--- src/rtl/cpu_isa_pkg.sv ---
// cpu_isa_pkg: shared ISA opcodes, the fetch NOP word and the fetch state encoding.
package cpu_isa_pkg;
  localparam logic [5:0] OP_RTYPE = 6'b000000;
  localparam logic [5:0] OP_J = 6'b000010;
  localparam logic [5:0] OP_JAL = 6'b000011;
  localparam logic [5:0] OP_BEQ = 6'b000100;
  localparam logic [5:0] OP_BNE = 6'b000101;
  localparam logic [5:0] OP_NOP = 6'b111111;
  localparam logic [5:0] FUNCT_JR = 6'b001000;
  localparam logic [31:0] NOP_WORD = {OP_NOP, 26'd0};
  typedef enum logic [1:0] {S_RESET, S_FETCH, S_READY, S_FAULT} fetch_state_e;
endpackage

--- src/rtl/pc_next_calc.sv ---
// pc_next_calc: combinational next-PC mux (jr > j/jal > taken branch > sequential).
module pc_next_calc
  import cpu_isa_pkg::*;
#(
  parameter int ADDR_W = 32
) (
  input  logic [ADDR_W-1:0] pc_plus4,
  input  logic [31:0]       instr,
  input  logic              jump,
  input  logic              branch_on_eq,
  input  logic              branch_on_neq,
  input  logic              zero,
  input  logic [ADDR_W-1:0] jr_target,
  output logic [ADDR_W-1:0] next_pc
);
  logic [5:0] opcode, funct;
  logic is_jr, is_j, taken;
  logic [ADDR_W-1:0] j_target, br_target;
  assign opcode = instr[31:26];
  assign funct = instr[5:0];
  assign is_jr = jump & (opcode == OP_RTYPE) & (funct == FUNCT_JR);
  assign is_j = jump & ((opcode == OP_J) | (opcode == OP_JAL));
  assign taken = ((opcode == OP_BEQ) & branch_on_eq & zero) |
                 ((opcode == OP_BNE) & branch_on_neq & ~zero);
  assign j_target = {pc_plus4[ADDR_W-1:28], instr[25:0], 2'b00};
  assign br_target = pc_plus4 + ADDR_W'($signed({instr[15:0], 2'b00}));
  assign next_pc = is_jr ? jr_target : is_j ? j_target : taken ? br_target : pc_plus4;
endmodule

--- src/rtl/pc_fetch_unit.sv ---
// pc_fetch_unit: PC register, req/ack instruction fetch and next-PC selection.
// Define FETCH_MISALIGN_TRAP_EN to trap misaligned jr targets into a sticky FAULT state.
module pc_fetch_unit #(
  parameter int                ADDR_W   = 32,
  parameter logic [ADDR_W-1:0] RESET_PC = '0,
  parameter logic [31:0]       NOP_WORD = cpu_isa_pkg::NOP_WORD
) (
  input  logic              clk,
  input  logic              rst,
  output logic              imem_req,
  output logic [ADDR_W-1:0] imem_addr,
  input  logic              imem_ack,
  input  logic [31:0]       imem_rdata,
  input  logic              inc_pc,
  input  logic              stall,
  input  logic              jump,
  input  logic              branch_on_eq,
  input  logic              branch_on_neq,
  input  logic              zero,
  input  logic [ADDR_W-1:0] jr_target,
  output logic [31:0]       instr,
  output logic [5:0]        opcode,
  output logic [5:0]        funct,
  output logic              instr_valid,
  output logic [ADDR_W-1:0] pc,
  output logic [ADDR_W-1:0] pc_plus4,
  output logic              fault
);
  import cpu_isa_pkg::*;
  fetch_state_e state_q, state_d;
  logic [ADDR_W-1:0] pc_q, pc_d, next_pc, target;
  logic [31:0] instr_q, instr_d;
  logic fetch_done, advance, misaligned;
  assign pc_plus4 = pc_q + ADDR_W'(4);
  pc_next_calc #(.ADDR_W(ADDR_W)) u_next (
    .pc_plus4     (pc_plus4),
    .instr        (instr_q),
    .jump         (jump),
    .branch_on_eq (branch_on_eq),
    .branch_on_neq(branch_on_neq),
    .zero         (zero),
    .jr_target    (jr_target),
    .next_pc      (next_pc)
  );
`ifdef FETCH_MISALIGN_TRAP_EN
  assign misaligned = |next_pc[1:0];
  assign target = next_pc;
  assign fault = state_q == S_FAULT;
`else
  assign misaligned = 1'b0;
  assign target = next_pc & ~ADDR_W'(3);
  assign fault = 1'b0;
`endif
  assign fetch_done = (state_q == S_FETCH) & imem_ack;
  assign advance = (state_q == S_READY) & inc_pc & ~stall;
  always_comb begin
    state_d = state_q == S_RESET ? S_FETCH :
              fetch_done ? S_READY :
              advance ? (misaligned ? S_FAULT : S_FETCH) : state_q;
    pc_d = advance ? target : pc_q;
    instr_d = fetch_done ? imem_rdata : advance ? NOP_WORD : instr_q;
  end
  always_ff @(posedge clk or posedge rst) begin
    if (rst) begin
      state_q <= S_RESET;
      pc_q <= RESET_PC;
      instr_q <= NOP_WORD;
    end else begin
      state_q <= state_d;
      pc_q <= pc_d;
      instr_q <= instr_d;
    end
  end
  assign imem_req = state_q == S_FETCH;
  assign imem_addr = pc_q;
  assign instr_valid = state_q == S_READY;
  assign instr = instr_q;
  assign opcode = instr_q[31:26];
  assign funct = instr_q[5:0];
  assign pc = pc_q;
endmodule

--- config.mk ---
export PLATFORM = asap7
export DESIGN_NAME = pc_fetch_unit
export DESIGN_NICKNAME = d
export VERILOG_FILES = /design/src/rtl/cpu_isa_pkg.sv /design/src/rtl/pc_next_calc.sv /design/src/rtl/pc_fetch_unit.sv
export SDC_FILE = /design/constraint.sdc
export NUM_CORES = 1
export LEC_CHECK = 0
export ABC_AREA = 1
export BUFFER_PORTS_ARGS = -buffer_cell BUFx2_ASAP7_75t_R
export CAP_MARGIN = 20
export CORE_MARGIN = 2
export CORE_UTILIZATION = 40
export CORNER = TC
export DETAILED_ROUTE_END_ITERATION = 8
export PLACE_DENSITY = 0.65
export SLEW_MARGIN = 10
export SYNTH_ARGS = -nofsm -noshare
export SYNTH_HDL_FRONTEND = slang
export SYNTH_SLANG_ARGS = --single-unit
export TNS_END_PERCENT = 5
--- constraint.sdc ---
# times in ps, capacitances in fF
create_clock -name clk -period 636 [get_ports clk]
set_input_delay 190.8 -clock clk [delete_from_list [all_inputs] [get_ports clk]]
set_output_delay 190.8 -clock clk [all_outputs]
set_load 5 [all_outputs]
==> run metrics, run 1 <==
run status complete, no violations; delay of the slowest cell on the worst path 79 ps; slowest cell on the critical path DFFASRHQNx1; net switching share of the total power 57.32%; GRT Total Usage 9.047%; Peak Freq 1.622 GHz; Cell Area, Placed 128.6 µm²; power density over the cells 9807 nW/µm²; fraction of the mapped netlist area in compound gates 32.58%; fraction of final layout cells sized beyond drive strength 1 31.27%; final core utilization 47.56%; Max Root-Sink Buffers 2; gr ovfl total 0; final worst-path cycle share 96.97%; setup slack of the worst register-to-register path 119 ps; number of antenna diodes 0; final routed DRC violation total 0; worst rel slew slack 27.64%; I/O Pins 216; dominant combinational cell family by area after synthesis compound AO/OA/AOI/OAI gates; clock-pin slew reported for the worst setup and hold paths after clock tree synthesis 26 ps; CP endpoint kind output pin; CP Buf/Inv Count 2; simple-gate portion of the synthesized area 27.82%; RSZ-0062 raised after global routing no; iteration count of the initial detailed-routing pass 4; total M4 wirelength after detailed routing 404 µm; Total Nets Final 1266; total via count after detailed routing 9465; measured slew at the worst slew-check pin 231.5 ps; maximum clock skew at final layout 5.207 ps; Pwr Total 1.282 mW; drt initial violations 133; worst min path class reg2reg; Worst Setup Slack post-DPL 75.70 ps; number of stages on the worst setup path 9; Routability Congestion 0.5703; area of the mapped netlist 112.3 µm²; Max Cap Violations 0; area of the die 430.7 µm²; post-synthesis sequential element count 64; fraction of synthesized cell area in xor and xnor cells 5.143%; shortest period the worst path allows 616.7 ps; final cell count without fillers 1318; clock latency on the worst-skew pair 67 ps; half-perimeter wire length after placement 2710 µm; reported leakage power 101.1 nW; CP dominant cell by count NOR2x2; buffer cell driving the clock tree root BUFx4; Worst path top cell family by delay simple AND/OR/NAND/NOR gates; number of endpoints with negative hold slack in the final report 0; detailed-route vias per instance 7.181; CTS tree built; die outline height 20.75 µm; routed length per instance 2.508 µm; signed area change from the synthesized netlist to the final layout 16.42%; Seq/Total Area, Yosys 21.61%; Avg Cell Area, Syn 0.1150 µm²; wirelength, routed 3305 µm; prevailing post-synth register cell DFFASRHQNx1; final number of setup-violating endpoints 0; M2 wire length 1256 µm; final setup slack of the worst path 19.30 ps; Sum Neg Setup Slack 0 ps; switching component of the power 0.7347 mW; adder-cell share of the synthesized area 0.9481%; uppermost layer routed M5; total instance count after detailed placement 1298; fill count 1593; Critical Path Start Type flop; worst hold slack after final layout 60.09 ps; pin count of the biggest net entering global routing 45; Cells on Worst Hold Path 1; fraction of power consumed by combinational cells 75.5%; Peak supply drop 3.002 mV; cells after synthesis 976; Max Fanout on Critical Path 7; sum of M3 wire segment lengths after detailed routing 1518 µm; yosys warns 1; number of nets still failing antenna checks after routing 0; number of unique standard cell types used by synthesis 38; max-slew violation count 0; signal arrival time at the worst endpoint 426 ps; number of buffer cells added on primary ports 206; final design area excluding fillers 130.7 µm²; WS Path Type reg2out; core box area 274.8 µm²; via count of the first global-routing pass 8491; global-route wire length before repair 4909 µm; deepest level of the CTS H-tree 3; Internal Power 0.5469 mW; sequential share of power 17.5%; depth of the most critical reg-to-reg path 16; die width 20.75 µm; number of sinks on the clock net 64; worst endpoint required time 445 ps; number of buffers created by CTS 9; crit-path cells NOR2x2, NAND2x2, NOR2x2, NAND2x2, NOR2x2, AOI21x1, NOR2x2, INVx1, BUFx2; number of rows created at floorplan 61; number of buffers inserted by hold repair at cts 0; initial standard-cell utilization of the core 40.85%; clock network fraction of total power 7.0%; share of flip-flops with an asynchronous set or reset after synthesis 100.0%
==> cells in the final DEF, fill, tap and decap left out, types with 21 or more instances in the layout <==
cell,n
AO32x1,26
NAND3x1,27
TIEHIx1,64
XOR2x2,34
OAI21x1,112
OA21x2,35
NOR2x1,98
NAND2x1,106
DFFASRHQNx1,64
AND2x2,21
AO21x1,43
INVx1,146
BUFx2,206
AOI21x1,76
==> cell usage after synthesis (5+ instances only) <==
master	n	share of area (%)
NAND3x1	27	3.9
NOR2x2	10	1.3
OAI22x1	6	0.78
AOI22x1	8	1.0
XOR2x2	34	4.9
NAND2x2	8	1.0
NAND2x1	106	8.3
NOR2x1	98	7.6
AO32x1	26	2.7
OA21x2	35	3.2
OA211x2	5	0.52
OAI21x1	112	12
AND3x1	8	0.62
MAJx2	5	0.58
INVx1	147	5.7
OR3x1	5	0.39
BUFx2	87	5.6
AO21x1	43	3.4
DFFASRHQNx1	64	22
AOI21x1	76	7.9
NOR3x1	13	1.9
AND2x2	21	1.6
==> path summary, 6_finish.rpt <==
check / start / to
setup / recovery: imem_addr[4] / pc_plus4[24]
hold / removal: instr[28] / instr[28]
setup reg to reg: imem_addr[4] / imem_addr[30]
hold reg to reg: instr[28] / instr[28]
max in group asynchronous: rst / imem_addr[17]
min in group asynchronous: rst / imem_addr[28]
==> power by group through the flow <==
| stage | registers [mW] | clock network (mW) | logic [mW] |
|---|---|---|---|
| after CTS | 0.227 | 0.0906 | 0.966 |
| after detailed placement | 0.230 | 0 | 0.963 |
| after floorplan | 0.215 | 0 | 0.818 |
| after global placement | 0.229 | 0 | 0.959 |
| after global routing | 0.228 | 0.0947 | 1.01 |
| final | 0.225 | 0.0894 | 0.967 |
==> final cells by class <==
| cell class | instances | area (µm²) | share of cell area (%) |
|---|---|---|---|
| inverter | 151 | 6.678 | 5.109 |
| sequential | 64 | 24.26 | 18.56 |
| clock inverter | 6 | 0.5103 | 0.3905 |
| clock buffer | 10 | 1.123 | 0.8590 |
| tap | 122 | 3.558 | 2.722 |
| multi-input combinational | 669 | 74.78 | 57.22 |
| tie | 71 | 3.106 | 2.376 |
| timing repair buffer | 225 | 16.68 | 12.76 |
==> registers in the layout (all words and copies together) (netlist names) <==
name,count
state_q,2
instr,32
imem_addr,30
==> logic make-up after synthesis <==
logic type / Yosys count
simple gates: 304
fa+ha+maj: 7
buf+inv: 241
xor+xnor: 36
other cells: 2
flops: 64
compound gates: 322
==> routing by layer <==
metal | GRT usage (%) | up-vias
M1 | - | 3515
M2 | 20.66 | 5234
M3 | 17.25 | 585
M4 | 3.966 | 131
M5 | 2.426 | 0
M6 | 0 | 0
M7 | 0 | -
==> worst reg2reg max path: cells and delay by family (launching register included) <==
kind	cells	stage delay (ps)
AO/OA/AOI/OAI	6	106
flip-flops	1	79
AND/OR/NAND/NOR	10	312
==> repair_timing <==
item	4_1_cts	5_1_grt
cloned	0	0
hold endpoints to repair	0	0
setup buffers	0	4
endpoints found under the setup margin	1	6
pin swaps	0	0
resized for setup	1	0
Power figures use the tool's default switching activity.
==> inputs of run 2 (changes only) <==
CORE_UTILIZATION = 55   (was 40)
PLACE_DENSITY = 0.83   (was 0.65)
==> run 2 against run 1 <==
Compared with the run above: power grew 0.17%; sequential power barely moved; die area decreased by 22%; design area shrank 0.60%; highest routed layer unchanged; critical path depth is the same; hold slack better by 0.41 ps; largest cell class unchanged; global-route usage up 2.0 points.
==> run metrics, run 2 (synthesis gave the netlist of run 1 again) <==
run status complete, no violations (unchanged); number of nets still failing antenna checks after routing 0 (unchanged); Max Fanout on Critical Path 7 (unchanged); final worst-path cycle share 98.40% (was 96.97%); maximum clock skew at final layout 5.334 ps (was 5.207 ps); wirelength, routed 3116 µm (was 3305 µm); initial standard-cell utilization of the core 56.30% (was 40.85%); number of buffers created by CTS 9 (unchanged); Pwr Total 1.284 mW (was 1.282 mW); number of sinks on the clock net 64 (unchanged); register cell area after layout 24.26 µm² (unchanged); shortest period the worst path allows 625.8 ps (was 616.7 ps); area of the die 334.4 µm² (was 430.7 µm²); worst endpoint required time 445 ps (about the same); leading cell type in the layout, fill and taps excluded BUFx2 (unchanged); detailed-route vias per instance 7.287 (was 7.181); number of buffer cells added on primary ports 206 (unchanged); iteration count of the initial detailed-routing pass 4 (unchanged); final number of setup-violating endpoints 0 (unchanged); worst hold slack after final layout 60.50 ps (was 60.09 ps); max-slew violation count 0 (unchanged); number of buffers inserted by hold repair at cts 0 (unchanged); buffer cell driving the clock tree root BUFx4 (unchanged); WS Path Type reg2out (unchanged); final cell count without fillers 1293 (was 1318); GRT Total Usage 11.07% (was 9.047%); I/O Pins 216 (unchanged); clock latency on the worst-skew pair 66 ps (was 67 ps); final routed DRC violation total 0 (unchanged); gr ovfl total 0 (unchanged); half-perimeter wire length after placement 2577 µm (was 2710 µm); via count of the first global-routing pass 8768 (was 8491); number of rows created at floorplan 52 (was 61); number of endpoints with negative hold slack in the final report 0 (unchanged); RSZ-0062 raised after global routing yes (was no); signal arrival time at the worst endpoint 435 ps (was 426 ps); number of antenna diodes 0 (unchanged); fill count 1155 (was 1593); Total Nets Final 1260 (was 1266); worst min path class reg2reg (unchanged); pin count of the biggest net entering global routing 44 (was 45); reported leakage power 100.7 nW (was 101.1 nW); die width 18.29 µm (was 20.75 µm); crit-path cells NOR2x2, NAND2x2, NOR2x2, NAND2x2, NOR2x2, AOI21x1, NOR2x2, INVx1, BUFx2 (unchanged); fraction of final layout cells sized beyond drive strength 1 30.87% (was 31.27%); CP dominant cell by count NOR2x2 (unchanged); drt initial violations 168 (was 133); post_cts resized 0 (was 1); number of flip-flops under the largest register name 32 (unchanged); final core utilization 65.15% (was 47.56%); Max Cap Violations 0 (unchanged); Routability Congestion 0.5985 (was 0.5703); delay of the slowest cell on the worst path 84 ps (was 79 ps); worst rel slew slack 30.73% (was 27.64%); measured slew at the worst slew-check pin 221.7 ps (was 231.5 ps); leading cell types in the layout, fill and taps excluded 207 x BUFx2, 146 x INVx1, 112 x OAI21x1, 106 x NAND2x1, 98 x NOR2x1 (was 206 x BUFx2, 146 x INVx1, 112 x OAI21x1, 106 x NAND2x1, 98 x NOR2x1); area of combinational cells with multiple inputs 74.78 µm² (unchanged); global-route wire length before repair 4762 µm (was 4909 µm); slowest cell on the critical path DFFASRHQNx1 (unchanged); total via count after detailed routing 9422 (was 9465); deepest level of the CTS H-tree 3 (unchanged); postcts setup bufs 0 (unchanged); routed length per instance 2.410 µm (was 2.508 µm); CTS tree built (unchanged); Peak supply drop 2.786 mV (was 3.002 mV); die outline height 18.29 µm (was 20.75 µm); Critical Path Start Type flop (unchanged); total instance count after detailed placement 1278 (was 1298); Peak Freq 1.598 GHz (was 1.622 GHz); signed area change from the synthesized netlist to the final layout 15.71% (was 16.42%); core box area 199.4 µm² (was 274.8 µm²); Max Root-Sink Buffers 2 (unchanged); clock-pin slew reported for the worst setup and hold paths after clock tree synthesis 22 ps (was 26 ps); CP endpoint kind output pin (unchanged); power density over the cells 9883 nW/µm² (was 9807 nW/µm²)
run 2: layout make-up:
cell class / count / area share, %
Clock inverter: 1 / 0.06734
Clock buffer: 14 / 1.347
Sequential cell: 64 / 18.68
Inverter: 151 / 5.140
Multi-Input combinational cell: 669 / 57.56
Timing Repair Buffer: 219 / 12.48
Tie cell: 71 / 2.391
Tap cell: 104 / 2.334
run 2: routing by layer:
layer | GRT usage, % | wire length (µm) | share of wire (%) | vias up
M1 | - | - | - | 3502
M2 | 23.44 | 1023 | 33 | 5019
M3 | 21.40 | 1449 | 47 | 762
M4 | 6.110 | 515 | 17 | 139
M5 | 3.254 | 128 | 4.1 | 0
M6 | 0 | 0 | 0 | 0
M7 | 0 | 0 | 0 | -
run 2: where the power goes:
group          total (mW)  switching (mW)  leakage [nW]  internal, mW
Clock              0.0977          0.0466          2.34        0.0512
Sequential          0.227          0.0565          10.7         0.171
Combinational       0.959           0.623          87.7         0.336
Total                1.28           0.726           101         0.558
run 2: final timing paths:
path                         startpoint             to  slack [ps]  cells past startpoint
max                        imem_addr[3]   pc_plus4[24]          10                      9
min reg2reg                   instr[26]      instr[26]          60                      1
min in group asynchronous           rst      instr[19]         166                      2
max in group asynchronous           rst  imem_addr[17]         355                      3
max reg2reg                imem_addr[3]  imem_addr[27]         110                     17
min                           instr[26]      instr[26]          60                      1
run 2: critical path: cells and delay by family, from the launching register on:
| kind | cells | cell delay [ps] |
|---|---|---|
| and+or+nand+nor | 6 | 199 |
| DFF | 1 | 84 |
| buffers and inverters | 2 | 49 |
| AOI/OAI and AO/OA | 1 | 27 |
run 2: per-stage QoR:
stage | setup WS (ps) | area (µm²) | setup TNS, ps
final | 10.20 | 129.9 | 0
after global routing | -4.331 | 129.9 | -10.37
after CTS | 8.605 | 129.8 | 0
after detailed placement | 82.77 | 127.9 | 0
after global placement | 86.90 | 127.9 | 0
after floorplan | 90.47 | 115.3 | 0
==> inputs of run 3 (changes only) <==
clock period = 733 ps   (was 636 ps; I/O delays follow)
==> run 3 against run 2 <==
Compared with the run above: global-route usage fell by 0.16 points; hold slack improved by 0.85 ps; cell count fell by 0.23%; register-to-register slack improved by 88 ps; worst setup slack improved by 39 ps; combinational power fell by 13%; largest power group unchanged; non-clock buffer count fell by 3; critical path depth fell by 1; clock power fell by 27%; sequential cell count did not move; die area did not move; power fell by 14%.
==> run metrics, run 3 (synthesis gave the netlist of run 1 again) <==
clock network fraction of total power 6.4% (was 7.6%); worst rel slew slack 24.16% (was 30.73%); routing usage on M3 20.98% (was 21.40%); number of antenna diodes 0 (unchanged); GR Layer Usage M2 23.42% (was 23.44%); leading cell types in the layout, fill and taps excluded 208 x BUFx2, 146 x INVx1, 112 x OAI21x1, 106 x NAND2x1, 98 x NOR2x1 (was 207 x BUFx2, 146 x INVx1, 112 x OAI21x1, 106 x NAND2x1, 98 x NOR2x1); shortest period the worst path allows 683.3 ps; buffer cell driving the clock tree root BUFx4 (unchanged); leading cell type in the layout, fill and taps excluded BUFx2 (unchanged); net switching share of the total power 57.23% (was 56.54%); reported leakage power 99.43 nW (was 100.7 nW); Worst path top cell family by delay simple AND/OR/NAND/NOR gates (unchanged); total via count after detailed routing 9429 (was 9422); number of buffer cells added on primary ports 206 (unchanged); final worst-path cycle share 93.22%; worst endpoint required time 513 ps (was 445 ps); final setup slack of the worst path 49.69 ps (was 10.20 ps); Max Cap Violations 0 (unchanged); number of nets still failing antenna checks after routing 0 (unchanged); Worst Setup Slack post-DPL 130.9 ps (was 82.77 ps); measured slew at the worst slew-check pin 242.7 ps (was 221.7 ps); signed area change from the synthesized netlist to the final layout 14.97% (was 15.71%); drt initial violations 209 (was 168); area of the die 334.4 µm² (unchanged); number of sinks on the clock net 64 (unchanged); Peak Freq 1.463 GHz; number of buffers created by CTS 9 (unchanged); die width 18.29 µm (unchanged); fraction of final layout cells sized beyond drive strength 1 30.61% (was 30.87%); switching component of the power 0.6299 mW (was 0.7259 mW); CP endpoint kind output pin (unchanged); number of rows created at floorplan 52 (unchanged); routed length per instance 2.399 µm (was 2.410 µm); iteration count of the initial detailed-routing pass 4 (unchanged); delay of the slowest cell on the worst path 85 ps (was 84 ps); I/O Pins 216 (unchanged); power density over the cells 8527 nW/µm² (was 9883 nW/µm²); final number of setup-violating endpoints 0 (unchanged); slowest cell on the critical path DFFASRHQNx1 (unchanged); number of endpoints with negative hold slack in the final report 0 (unchanged); clock-pin slew reported for the worst setup and hold paths after clock tree synthesis 22 ps (about the same); RSZ-0062 raised after global routing no (was yes); postcts setup bufs 0 (unchanged); post_cts resized 0 (unchanged); global-route wire length before repair 4708 µm (was 4762 µm); via count of the first global-routing pass 8649 (was 8768); number of flip-flops under the largest register name 32 (unchanged); worst min path class reg2reg (unchanged); wirelength, routed 3095 µm (was 3116 µm); deepest level of the CTS H-tree 3 (unchanged); Critical Path Start Type flop (unchanged); maximum clock skew at final layout 5.257 ps (was 5.334 ps); Internal Power 0.4706 mW (was 0.5580 mW); peak-usage layer in the global routing report M2 (unchanged); M4 Resource Use GR 6.145% (was 6.110%); Max Root-Sink Buffers 2 (unchanged); signal arrival time at the worst endpoint 463 ps (was 435 ps); crit-path cells NOR2x2, NAND2x2, NOR2x2, NAND2x2, NOR2x1, AND2x2, XOR2x2, BUFx2 (was NOR2x2, NAND2x2, NOR2x2, NAND2x2, NOR2x2, AOI21x1, NOR2x2, INVx1, BUFx2); pin count of the biggest net entering global routing 41 (was 44); core box area 199.4 µm² (unchanged); die outline height 18.29 µm (unchanged); WS Path Type reg2out (unchanged); GRT Total Usage 10.91% (was 11.07%); fraction of power consumed by combinational cells 75.7% (was 74.7%); CP Buf/Inv Count 1 (was 2); Cell Area, Placed 127.6 µm² (was 127.9 µm²); detailed-route vias per instance 7.309 (was 7.287); initial standard-cell utilization of the core 56.30% (unchanged); Total Nets Final 1257 (was 1260); max-slew violation count 0 (unchanged); run status complete, no violations (unchanged); number of buffers inserted by hold repair at cts 0 (unchanged); CTS tree built (unchanged); final routed DRC violation total 0 (unchanged); Sum Neg Setup Slack 0 ps (unchanged); Max Fanout on Critical Path 7 (unchanged); sequential share of power 17.9% (was 17.7%); Routability Congestion 0.5855 (was 0.5985); gr ovfl total 0 (unchanged); Peak supply drop 2.426 mV (was 2.786 mV); clock latency on the worst-skew pair 65 ps (was 66 ps); half-perimeter wire length after placement 2518 µm (was 2577 µm); final design area excluding fillers 129.1 µm² (was 129.9 µm²)
run 3: path summary, 6_finish.rpt:
path / start / to / slack [ps] / depth (start not counted)
max: imem_addr[2] / pc_plus4[31] / 50 / 8
min: instr[30] / instr[30] / 61 / 1
max reg2reg: imem_addr[2] / imem_addr[27] / 198 / 17
min reg2reg: instr[30] / instr[30] / 61 / 1
max in group asynchronous: rst / instr[27] / 391 / 3
min in group asynchronous: rst / instr[23] / 190 / 2
run 3: power by group through the flow:
stage / Combinational (mW) / Clock, mW / Sequential (mW)
final: 0.833 / 0.0709 / 0.197
after global routing: 0.867 / 0.0745 / 0.200
after CTS: 0.833 / 0.0709 / 0.197
after detailed placement: 0.830 / 0 / 0.199
after global placement: 0.824 / 0 / 0.198
after floorplan: 0.710 / 0 / 0.187
run 3: worst reg2reg max path: stages (launching register included):
cell and delay (ps):
DFFASRHQNx1 85, NOR2x2 37, NAND2x2 37, NOR2x2 42, NAND2x2 40, NOR3x1 35, INVx1 18, NAND2x1 22
XOR2x2 45, NAND2x2 22, NOR2x1 26, NAND2x1 24, INVx1 15, OAI21x1 12, AOI21x1 13, OAI21x1 18
AOI21x1 16, OAI21x1 13
run 3: routing by layer:
layer  routed length (µm)  vias to the layer above
M5                    121                        0
M6                      0                        0
M2                   1021                     5033
M1                      -                     3497
M4                    522                      138
M7                      0                        -
M3                   1430                      761
run 3: final cells by class:
| type | instances | area (µm²) |
|---|---|---|
| Tie cell | 71 | 3.106 |
| Clock buffer | 12 | 1.239 |
| Fill cell | 1157 | 70.32 |
| Inverter | 151 | 6.678 |
| Tap cell | 104 | 3.033 |
| Clock inverter | 3 | 0.2187 |
| Sequential cell | 64 | 24.26 |
| Multi-Input combinational cell | 669 | 74.65 |
| Timing Repair Buffer | 216 | 15.89 |
run 3: metrics by stage:
step / utilization [%] / std cells / power, mW / hold WS, ps
finish: 64.73 / 1290 / 1.101 / 61.34
global route: 64.73 / 1290 / 1.141 / 63.70
floorplan: - / 1045 / 0.8968 / 57.95
CTS: 64.73 / 1290 / 1.100 / 60.91
detailed placement: 64.00 / 1275 / 1.030 / 61.26
global placement: 64.00 / 1275 / 1.023 / 60.28
